### config.mk
export PLATFORM = asap7
export DESIGN_NAME = vga_pixel_fetch
export DESIGN_NICKNAME = d
export VERILOG_FILES = /design/src/rtl/vga_pixel_fetch.sv
export SDC_FILE = /design/constraint.sdc
export NUM_CORES = 2
export LEC_CHECK = 0
export ABC_CLOCK_PERIOD_IN_PS = 500
export BUFFER_PORTS_ARGS = -buffer_cell BUFx4_ASAP7_75t_R
export CAP_MARGIN = 20
export CORE_MARGIN = 0.75
export CORE_UTILIZATION = 45
export CORNER = TC
export DETAILED_ROUTE_END_ITERATION = 10
export PLACE_DENSITY_LB_ADDON = 0.2
export SLEW_MARGIN = 20
export SYNTH_ARGS = -nofsm -noshare
export SYNTH_HDL_FRONTEND = slang
export SYNTH_SLANG_ARGS = --single-unit
### constraint.sdc
# times in ps, capacitances in fF
create_clock -name clk -period 500 [get_ports clk]
set_clock_uncertainty 15 [all_clocks]
set_input_delay 100 -clock clk [delete_from_list [all_inputs] [get_ports clk]]
set_output_delay 100 -clock clk [all_outputs]
set_load 5 [all_outputs]
### src/rtl/vga_pixel_fetch.sv
// Fetches VDP lines into ping-pong buffers and emits 2x-scaled RGB in the 640x480 raster.
// Latency: 2 cycles from row/col/HSync/VSync to vga_*; the fetch has one line time (1600 cycles).
// Backpressure: fb_req/fb_addr are held until fb_ack; a fetch that is late at its deadline pulses underrun.
module vga_pixel_fetch #(
    parameter int H_OFF = 64,
    parameter int V_OFF = 48
) (
    input  logic        clk,
    input  logic        rst,
    input  logic [8:0]  row,
    input  logic [9:0]  col,
    input  logic        HSync,
    input  logic        VSync,
    input  logic [5:0]  border,
    output logic        fb_req,
    output logic [15:0] fb_addr,
    input  logic        fb_ack,
    input  logic [5:0]  fb_data,
    output logic [3:0]  vga_r,
    output logic [3:0]  vga_g,
    output logic [3:0]  vga_b,
    output logic        vga_hs,
    output logic        vga_vs,
    output logic        underrun
);
    localparam logic [9:0] COL_LO = 10'(H_OFF);
    localparam logic [9:0] COL_HI = 10'(H_OFF + 511);
    localparam logic [8:0] ROW_LO = 9'(V_OFF);
    localparam logic [8:0] ROW_HI = 9'(V_OFF + 383);

    typedef enum logic {IDLE = 1'b0, REQ = 1'b1} state_t;

    state_t     state, state_nxt;
    logic       hs_q, vs_q;
    logic       front;
    logic [7:0] line, line_nxt;
    logic [7:0] x, x_nxt;
    logic       underrun_nxt;
    logic       wr_en;

    logic [5:0] buf_a [256];
    logic [5:0] buf_b [256];

    logic       vs_rise, hs_rise;
    logic       row_in;
    logic [8:0] row_rel;
    logic [7:0] n;
    logic       hs_trig, trig_any, start_new;
    logic [7:0] start_line;

    assign vs_rise    = VSync & ~vs_q;
    assign hs_rise    = HSync & ~hs_q;
    assign row_in     = (row >= ROW_LO) && (row <= ROW_HI);
    assign row_rel    = row - ROW_LO;
    assign n          = 8'(row_rel >> 1);
    assign hs_trig    = hs_rise & row_in & ~row_rel[0];
    assign trig_any   = vs_rise | hs_trig;
    assign start_new  = vs_rise | (hs_trig & (n < 8'd191));
    assign start_line = vs_rise ? 8'd0 : n + 8'd1;

    assign fb_req  = (state == REQ);
    assign fb_addr = {line, x};

    // A trigger outranks a coincident ack: the back buffer is about to become
    // the front, so that late pixel must not land in it.
    always_comb begin
        state_nxt    = state;
        line_nxt     = line;
        x_nxt        = x;
        underrun_nxt = 1'b0;
        wr_en        = 1'b0;
        if (trig_any) begin
            underrun_nxt = (state == REQ);
            if (start_new) begin
                state_nxt = REQ;
                line_nxt  = start_line;
                x_nxt     = 8'd0;
            end else begin
                state_nxt = IDLE;
            end
        end else if (state == REQ && fb_ack) begin
            wr_en = 1'b1;
            if (x == 8'd255) begin
                state_nxt = IDLE;
            end else begin
                x_nxt = x + 8'd1;
            end
        end
    end

    always_ff @(posedge clk) begin
        if (rst) begin
            state    <= IDLE;
            hs_q     <= 1'b0;
            vs_q     <= 1'b0;
            front    <= 1'b0;
            line     <= 8'd0;
            x        <= 8'd0;
            underrun <= 1'b0;
        end else begin
            state    <= state_nxt;
            hs_q     <= HSync;
            vs_q     <= VSync;
            line     <= line_nxt;
            x        <= x_nxt;
            underrun <= underrun_nxt;
            if (hs_trig) begin
                front <= ~front;
            end
        end
    end

    // front == 0 displays A, so fills go to B.
    always_ff @(posedge clk) begin
        if (wr_en && !rst) begin
            if (front) begin
                buf_a[x] <= fb_data;
            end else begin
                buf_b[x] <= fb_data;
            end
        end
    end

    logic       s1_win, s1_act, s1_hs, s1_vs;
    logic [7:0] s1_addr;
    logic [5:0] s1_border;

    always_ff @(posedge clk) begin
        if (rst) begin
            s1_win    <= 1'b0;
            s1_act    <= 1'b0;
            s1_hs     <= 1'b0;
            s1_vs     <= 1'b0;
            s1_addr   <= 8'd0;
            s1_border <= 6'd0;
        end else begin
            s1_act    <= HSync & VSync;
            s1_win    <= HSync & VSync & row_in & (col >= COL_LO) & (col <= COL_HI);
            s1_addr   <= 8'((col - COL_LO) >> 1);
            s1_hs     <= HSync;
            s1_vs     <= VSync;
            s1_border <= border;
        end
    end

    logic [5:0] pix, colour;

    always_comb begin
        pix    = front ? buf_b[s1_addr] : buf_a[s1_addr];
        colour = 6'd0;
        if (s1_win) begin
            colour = pix;
        end else if (s1_act) begin
            colour = s1_border;
        end
    end

    always_ff @(posedge clk) begin
        if (rst) begin
            vga_r  <= 4'd0;
            vga_g  <= 4'd0;
            vga_b  <= 4'd0;
            vga_hs <= 1'b0;
            vga_vs <= 1'b0;
        end else begin
            vga_r  <= {colour[1:0], colour[1:0]};
            vga_g  <= {colour[3:2], colour[3:2]};
            vga_b  <= {colour[5:4], colour[5:4]};
            vga_hs <= s1_hs;
            vga_vs <= s1_vs;
        end
    end
endmodule

### asap7_excerpts/config.mk
# From asap7/config.mk (excerpt)
# The design's config.mk overrides what is set with ?=.
export DONT_USE_CELLS          = *x1p*_ASAP7* *xp*_ASAP7*
export DONT_USE_CELLS          += SDF* ICG*
export IO_PLACER_H             ?= M4
export IO_PLACER_V             ?= M5
export PLACE_DENSITY ?= 0.60
export MIN_ROUTING_LAYER       ?= M2
export MIN_CLK_ROUTING_LAYER   ?= M4
export MAX_ROUTING_LAYER       ?= M7
### asap7_excerpts/tech.lef
# From asap7/lef/asap7_tech_1x_201209.lef (excerpt)
LAYER M2
  TYPE ROUTING ;
  DIRECTION HORIZONTAL ;
  WIDTH 0.018 ;
  PITCH 0.045 0.036 ;
END M2
LAYER M3
  TYPE ROUTING ;
  DIRECTION VERTICAL ;
  PITCH 0.036 ;
  WIDTH 0.018 ;
END M3
LAYER M4
  TYPE ROUTING ;
  DIRECTION HORIZONTAL ;
  PITCH 0.048 ;
  WIDTH 0.024 ;
END M4
LAYER M5
  TYPE ROUTING ;
  DIRECTION VERTICAL ;
  PITCH 0.048 ;
  WIDTH 0.024 ;
END M5
LAYER M6
  TYPE ROUTING ;
  DIRECTION HORIZONTAL ;
  PITCH 0.064 ;
  WIDTH 0.032 ;
END M6
LAYER M7
  TYPE ROUTING ;
  DIRECTION VERTICAL ;
  PITCH 0.064 ;
  WIDTH 0.032 ;
  TYPE ROUTING ;
  DIRECTION VERTICAL ;
END M7
# From asap7/lef/asap7sc7p5t_28_R_1x_220121a.lef (excerpt)
SITE asap7sc7p5t
  CLASS CORE ;
  SIZE 0.054 BY 0.270 ;
END asap7sc7p5t
### asap7_excerpts/setRC.tcl
# From asap7/setRC.tcl (excerpt)
# Resistance in kohm and capacitance in fF, per um of wire. Final timing uses extracted values instead.
set_layer_rc -layer M2 -resistance 4.62311E-02 -capacitance 1.84542E-01
set_layer_rc -layer M3 -resistance 3.63251E-02 -capacitance 1.53955E-01
set_layer_rc -layer M4 -resistance 2.03083E-02 -capacitance 1.89434E-01
set_layer_rc -layer M5 -resistance 1.93005E-02 -capacitance 1.71593E-01
set_layer_rc -layer M6 -resistance 1.18619E-02 -capacitance 1.76146E-01
set_layer_rc -layer M7 -resistance 1.25311E-02 -capacitance 1.47030E-01
set_wire_rc -signal -resistance 3.23151E-02 -capacitance 1.73323E-01
set_wire_rc -clock -resistance 5.13971E-02 -capacitance 1.44549E-01
### asap7_excerpts/cells.lib
/* An excerpt, not the whole library; the values are those that the flow read. It holds, for a
   selection of cell families, the type with the most total area after synthesis. Some cells of the
   worst setup path after synthesis are included. Delay tables are given for some arcs of that path,
   cut to the rows and columns near its slews and loads. Further tables are examples, with their
   first few index points only. All files have the units and conditions of the first. Other cells,
   attributes and tables are omitted. */
/* asap7/lib/NLDM/asap7sc7p5t_AO_RVT_TT_nldm_211120.lib.gz */
library (asap7sc7p5t_AO_RVT_TT_nldm_211120) {
  delay_model : table_lookup;
  capacitive_load_unit (1,ff);
  leakage_power_unit : "1pW";
  time_unit : "1ps";
  voltage_unit : "1V";
  input_threshold_pct_fall : 50;
  input_threshold_pct_rise : 50;
  nom_temperature : 25;
  nom_voltage : 0.7;
  output_threshold_pct_fall : 50;
  output_threshold_pct_rise : 50;
  slew_lower_threshold_pct_fall : 10;
  slew_lower_threshold_pct_rise : 10;
  slew_upper_threshold_pct_fall : 90;
  slew_upper_threshold_pct_rise : 90;
  operating_conditions (PVT_0P7V_25C) {
    process : 1;
    temperature : 25;
    voltage : 0.7;
  }
  lu_table_template (delay_template_7x7_x1) {
    variable_1 : input_net_transition;
    variable_2 : total_output_net_capacitance;
  }
  power_lut_template (power_template_7x7_x1) {
    variable_1 : input_transition_time;
    variable_2 : total_output_net_capacitance;
  }
  cell (AO21x1_ASAP7_75t_R) {
    area : 0.08748;
    leakage_power () {
      value : 121.333;
    }
    pin (Y) {
      direction : output;
      function : "(A1 * A2) + (B)";
      internal_power () {
        related_pin : "B";
        when : "(!A1 * !A2)";
        rise_power (power_template_7x7_x1) {
          index_1 ("5, 10, 20");
          index_2 ("0.72, 1.44");
          values ( \
            "0.101072, 0.105126", \
            "0.096912, 0.100737", \
            "0.092836, 0.0960597" \
          );
        }
      }
    }
    pin (A1) {
      direction : input;
      capacitance : 0.556025;
    }
    pin (A2) {
      direction : input;
      capacitance : 0.57002;
    }
    pin (B) {
      direction : input;
      capacitance : 0.570737;
    }
  }
  cell (AOI21x1_ASAP7_75t_R) {
    area : 0.11664;
    pin (Y) {
      direction : output;
      function : "(!A1 * !B) + (!A2 * !B)";
      timing () {
        related_pin : "A2";
        timing_sense : negative_unate;
        timing_type : combinational;
        cell_fall (delay_template_7x7_x1) {
          index_1 ("5, 10");
          index_2 ("1.44, 2.88");
          values ( \
            "9.91174, 14.0489", \
            "11.1392, 15.2868" \
          );
        }
      }
    }
    pin (A1) {
      direction : input;
      capacitance : 1.11252;
    }
    pin (A2) {
      direction : input;
      capacitance : 0.963289;
    }
    pin (B) {
      direction : input;
      capacitance : 1.13437;
    }
  }
}
/* asap7/lib/NLDM/asap7sc7p5t_INVBUF_RVT_TT_nldm_220122.lib.gz */
library (asap7sc7p5t_INVBUF_RVT_TT_nldm_211120) {
  lu_table_template (delay_template_7x7_x1) {
    variable_1 : input_net_transition;
    variable_2 : total_output_net_capacitance;
  }
  cell (BUFx6f_ASAP7_75t_R) {
    area : 0.1458;
    pin (Y) {
      direction : output;
      function : "A";
      timing () {
        related_pin : "A";
        timing_sense : positive_unate;
        timing_type : combinational;
        cell_rise (delay_template_7x7_x1) {
          index_1 ("10, 20, 40");
          index_2 ("2.88, 5.76, 11.52");
          values ( \
            "16.4199, 18.8364, 23.095", \
            "19.7255, 22.1322, 26.3731", \
            "24.7103, 27.1907, 31.4782" \
          );
        }
      }
    }
    pin (A) {
      direction : input;
      capacitance : 1.20287;
    }
  }
}
/* asap7/lib/NLDM/asap7sc7p5t_OA_RVT_TT_nldm_211120.lib.gz */
library (asap7sc7p5t_OA_RVT_TT_nldm_211120) {
  cell (OA211x2_ASAP7_75t_R) {
    area : 0.11664;
    leakage_power () {
      value : 158.446;
    }
    pin (Y) {
      direction : output;
      function : "(A1 * B * C) + (A2 * B * C)";
    }
    pin (A1) {
      direction : input;
      capacitance : 0.488092;
    }
    pin (A2) {
      direction : input;
      capacitance : 0.516908;
    }
    pin (B) {
      direction : input;
      capacitance : 0.393812;
    }
    pin (C) {
      direction : input;
      capacitance : 0.404454;
    }
  }
}
/* asap7/lib/NLDM/asap7sc7p5t_SEQ_RVT_TT_nldm_220123.lib */
library (asap7sc7p5t_SEQ_RVT_TT_nldm_220123) {
  power_lut_template (passive_power_template_7x1) {
    variable_1 : input_transition_time;
  }
  cell (DFFHQNx1_ASAP7_75t_R) {
    area : 0.2916;
    leakage_power () {
      value : 229.737;
    }
    pin (QN) {
      direction : output;
      function : "IQN";
    }
    pin (CLK) {
      direction : input;
      capacitance : 0.474736;
      internal_power () {
        when : "(!D * !QN)";
        fall_power (passive_power_template_7x1) {
          index_1 ("5, 10");
          values ( \
            "0.573837, 0.570405" \
          );
        }
      }
    }
    pin (D) {
      direction : input;
      capacitance : 0.558822;
    }
    ff (IQN,IQNN) {
      clocked_on : "CLK";
      next_state : "!D";
    }
  }
}
/* asap7/lib/NLDM/asap7sc7p5t_SIMPLE_RVT_TT_nldm_211120.lib.gz */
library (asap7sc7p5t_SIMPLE_RVT_TT_nldm_211120) {
  lu_table_template (delay_template_7x7_x1) {
    variable_1 : input_net_transition;
    variable_2 : total_output_net_capacitance;
  }
  cell (AND3x1_ASAP7_75t_R) {
    area : 0.08748;
    pin (Y) {
      direction : output;
      function : "(A * B * C)";
      timing () {
        related_pin : "B";
        timing_sense : positive_unate;
        timing_type : combinational;
        cell_rise (delay_template_7x7_x1) {
          index_1 ("5, 10, 20, 40");
          index_2 ("0.72, 1.44, 2.88");
          values ( \
            "22.9573, 26.7061, 33.1734", \
            "24.1001, 27.8392, 34.2918", \
            "26.3619, 30.0796, 36.5231", \
            "30.2558, 34.1009, 40.6426" \
          );
        }
      }
    }
    pin (A) {
      direction : input;
      capacitance : 0.589755;
    }
    pin (B) {
      direction : input;
      capacitance : 0.553015;
    }
    pin (C) {
      direction : input;
      capacitance : 0.55229;
    }
  }
  cell (NAND2x1_ASAP7_75t_R) {
    area : 0.08748;
    pin (Y) {
      direction : output;
      function : "(!A) + (!B)";
      timing () {
        related_pin : "A";
        timing_sense : negative_unate;
        timing_type : combinational;
        cell_fall (delay_template_7x7_x1) {
          index_1 ("40, 80");
          index_2 ("2.88, 5.76, 11.52, 23.04");
          values ( \
            "21.5071, 30.6774, 47.2905, 80.2345", \
            "27.1652, 38.1793, 56.6533, 89.7456" \
          );
        }
      }
    }
    pin (A) {
      direction : input;
      capacitance : 0.990183;
    }
    pin (B) {
      direction : input;
      capacitance : 0.990331;
    }
  }
  cell (NOR2x1_ASAP7_75t_R) {
    area : 0.08748;
    leakage_power () {
      value : 82.0628;
    }
    pin (Y) {
      direction : output;
      function : "(!A * !B)";
    }
    pin (A) {
      direction : input;
      capacitance : 1.00136;
    }
    pin (B) {
      direction : input;
      capacitance : 1.01718;
    }
  }
}
# Cells and area after synthesis, for the excerpt's cell types
# synth_cells_by_type
cell	count	area_um2
DFFHQNx1	3117	908.917
AO21x1	3449	301.719
NOR2x1	2920	255.442
OA211x2	979	114.191
NAND2x1	1020	89.230
AND3x1	305	26.681
BUFx6f	60	8.748
AOI21x1	17	1.983
types not in the excerpt (42)	4540	410.398
total	16407	2117.308

# Slew, load and delay along the worst setup path after synthesis
# No wires, ideal clock.
# synth_launch
path_kind	in2reg
input_arrival_ps	100.0
# synth_arcs
cell	pins	edges	input_transition_ps	fanout	output_load_fF	cell_delay_ps
AOI21x1	A2 to Y	rise to fall	0.0	2	1.51	8.9
OA21x2	A1 to Y	fall to fall	14.4	3	1.50	26.4
AO32x1	A2 to Y	fall to fall	11.5	1	1.20	32.0
BUFx6f	A to Y	fall to fall	15.1	10	10.75	25.0
NOR3x2	B to Y	fall to rise	16.9	2	1.75	15.4
BUFx6f	A to Y	rise to rise	25.1	10	5.52	23.2
AND3x1	B to Y	rise to rise	12.8	1	0.53	23.8
BUFx2	A to Y	rise to rise	12.0	8	5.64	28.8
BUFx2	A to Y	rise to rise	28.4	10	9.90	42.2
NAND2x1	A to Y	rise to fall	46.9	10	7.44	36.9
NAND2x1	B to Y	fall to rise	51.8	1	0.57	18.6
OA21x2	B to Y	rise to rise	19.8	1	0.56	22.9
# synth_path_end
arrival_ps	404.0
required_ps	464.9
slack_ps	61.0

==> impl_metrics.toml <==
[status]
status = "complete, but fails checks"
violations = "negative setup slack"

[placed_design]
post-place-ws_ps = -35.01
placedCellCount = 16630
place.gp.congestion = 0.5909
dpl_cell_area_um2 = 2137
dp_hpwl_um = 37560
io_buffers = 66

[worst_setup_path]
setup.worst_path.class = "register to register"
rr_endpoint = "vga_r[2]"
max_stage_delay_ps = 80
cpMaxStageDelayCell = "DFFHQNx3"
rrSetupSlack_ps = -22
required_ps = 604
cp_data_arrival_time_ps = 627
crit_path_end_kind = "register"
critPathLaunchType = "register"
cp_cell_sequence = "BUFx24 -> BUFx12f -> BUFx12f -> BUFx6f -> OA211x2 -> OR3x1 -> AO21x1 -> OA211x2 -> OA221x2 -> OA21x2 -> OA21x2 -> OR3x1"
path_max_fanout = 11
worstRegToRegCells = 12

[routing]
wl_per_cell_um = 3.352
drc = 0
firstDrtPassIters = 5
via_per_inst = 8.600
antenna_left = 0
wl_um = 57320
drtIter0Drc = 3635
num_vias = 147100

[floorplan]
io_pins = 68
fp.coreArea_um2 = 4685
die-area_um2 = 4913
fp.dieH_um = 70.09
rows = 253
initial_utilization_pct = 45.20
die_w_um = 70.09

[yosys]
syn_inst = 16410
synth.distinct_cells = 50
synth_nets = 16440
ys_seq_elements = 3117
synth_ff_type = "DFFHQNx1"
ys_seq_area_share_pct = 42.93
syn-cell-area_um2 = 2117
async_reset_ff_share_pct = 0
syn_avg_cell_area_um2 = 0.1290
yosys_warnings = 1

[global_route]
grt.total_usage_pct = 13.38
grt_overflow_total = 0
grt_start_max_net_pins = 86
grt_pass1_wl_um = 80100
grt_pass1_vias = 121700

[pwr]
p_per_area_nw_per_um2 = 6869
finalPower_mw = 15.52
ir_drop_uv = 3424
p_leak_nw = 2291

[clock_network]
cts.sinks = 3117
cts_root_buf = "BUFx16f"
clk_pin_slew_ps = 16
cts_buffer_depth = 4
worstSkewPairLatency_ps = 132
cts_tree = "done"
cts_made_buffers = 176
h-tree-depth = 4

[min_path]
worstHoldEndpoint = "buf_b[114][0]"
hp-start = "fb_data[0]"
hold_depth = 3
hold_path.class = "input pin to register"

[sta]
finalCriticalPeriod_ps = 522.5
fin_crit_sh_pct = 104.5
tightest_slew_ps = 247.4
final-setup-viol-count = 6
rsz0062_at_grt = "true"
finalWorstSetupSlack_ps = -22.48
fin_setup_tns_ps = -122.2
final-max-slew-violation-count = 0
finalHoldWorstSlack_ps = 16.16
relSlewSlack_pct = 22.70
max_freq_mhz = 1914
finalHoldViolCount = 0

[layout]
finalNonFillerCells = 17100
fin_nets = 16240
final_common_cell = "AO21x1"
fin_util_pct = 48.22
final_cell_area_um2 = 2259
n_fill_cell = 23350
syn2layout_area_growth_pct = 6.695
diodes = 0
layout_common_cells = "3441 x AO21x1, 3111 x DFFHQNx1, 2920 x NOR2x1"
drive_above_1_share_pct = 24.46

[flow_run]
drv_cap = 0
routing by layer:
layer | wire (µm) | track usage, % | vias up | share of wire, %
M7 | 0 | 0 | - | 0
M3 | 26880 | 26.53 | 8138 | 47
M4 | 5971 | 3.149 | 543 | 10
M1 | - | - | 54740 | -
M6 | 7 | 0 | 0 | 0.012
M5 | 878 | 1.405 | 4 | 1.5
M2 | 23590 | 34.10 | 83640 | 41
Yosys cell counts (137+ instances only):
cell type | number | area share [%]
AND3x1 | 305 | 1.3
OR4x1 | 202 | 0.97
INVx1 | 710 | 1.5
NOR2x1 | 2920 | 12
AND2x2 | 700 | 2.9
BUFx2 | 1146 | 3.9
BUFx3 | 363 | 1.5
DFFHQNx1 | 3117 | 43
AO21x1 | 3449 | 14
NAND2x1 | 1020 | 4.2
OA211x2 | 979 | 5.4
OR2x2 | 396 | 1.6
OAI21x1 | 137 | 0.75
AOI211x1 | 298 | 2.5
cell type report:
class                   count  area (µm²)  area share [%]
multi-input cells       10980        1050           46.50
flip-flops and latches   3117       909.1           40.24
repair buffers           1210       147.8           6.544
clock buffers             281       92.76           4.106
inverters                 713       32.03           1.418
well taps                 761       22.19          0.9823
clock inverters            34       4.272          0.1891
repair inverters            2      0.5103         0.02259
registers in the layout, indices dropped and copies added, names as in the netlist, 2 cells and up, named ones only:
name,count
line,8
buf_a,1536
buf_b,1536
x,8
vga_r,2
vga_b,2
s1_border,6
vga_g,2
what timing repair did:
action                                  in CTS  in global routing
gates cloned                                12                 10
endpoints found under the hold margin      128                  0
setup buffers                               27                 34
endpoints found under the setup margin       6                  6
pin swaps                                   11                 62
hold buffers                                80                  0
resized for setup                           95                 96
cell families after synthesis:
group	count (synthesis)	share of synthesized area (%)
DFF	3117	42.93
buffers and inverters	2307	7.488
xor gates and xnor gates	12	0.09090
AOI/OAI and AO/OA	5283	25.52
and+or+nand+nor	5688	23.97
worst max path at each step:
| stage | startpoint | slack, ps | to | cells after the start |
|---|---|---|---|---|
| after detailed placement | register | -35 | vga_b[2] | 12 |
| final | register | -22 | vga_r[2] | 12 |
| after CTS | register | -13 | vga_b[2] | 11 |
| after global routing | register | -30 | vga_g[2] | 12 |
| after floorplan | row[5] | 61 | buf_b[111][0] | 12 |
| after global placement | register | -25 | vga_b[1] | 12 |
worst max-delay path, delay by kind of cell, from the launching register on:
kind,cells,cell delay (ps)
buf+inv,4,114
simple gates,2,61
compound gates,6,207
flops,1,80
power by group:
group          switching, mW  leakage [nW]  total, mW  internal [mW]
clock                   2.73           152       6.87           4.14
combinational          0.721          1480       1.23          0.506
sequential            0.0200           661       7.42           7.40
total                   3.47          2290       15.5           12.0
Power figures use the tool's default switching activity.
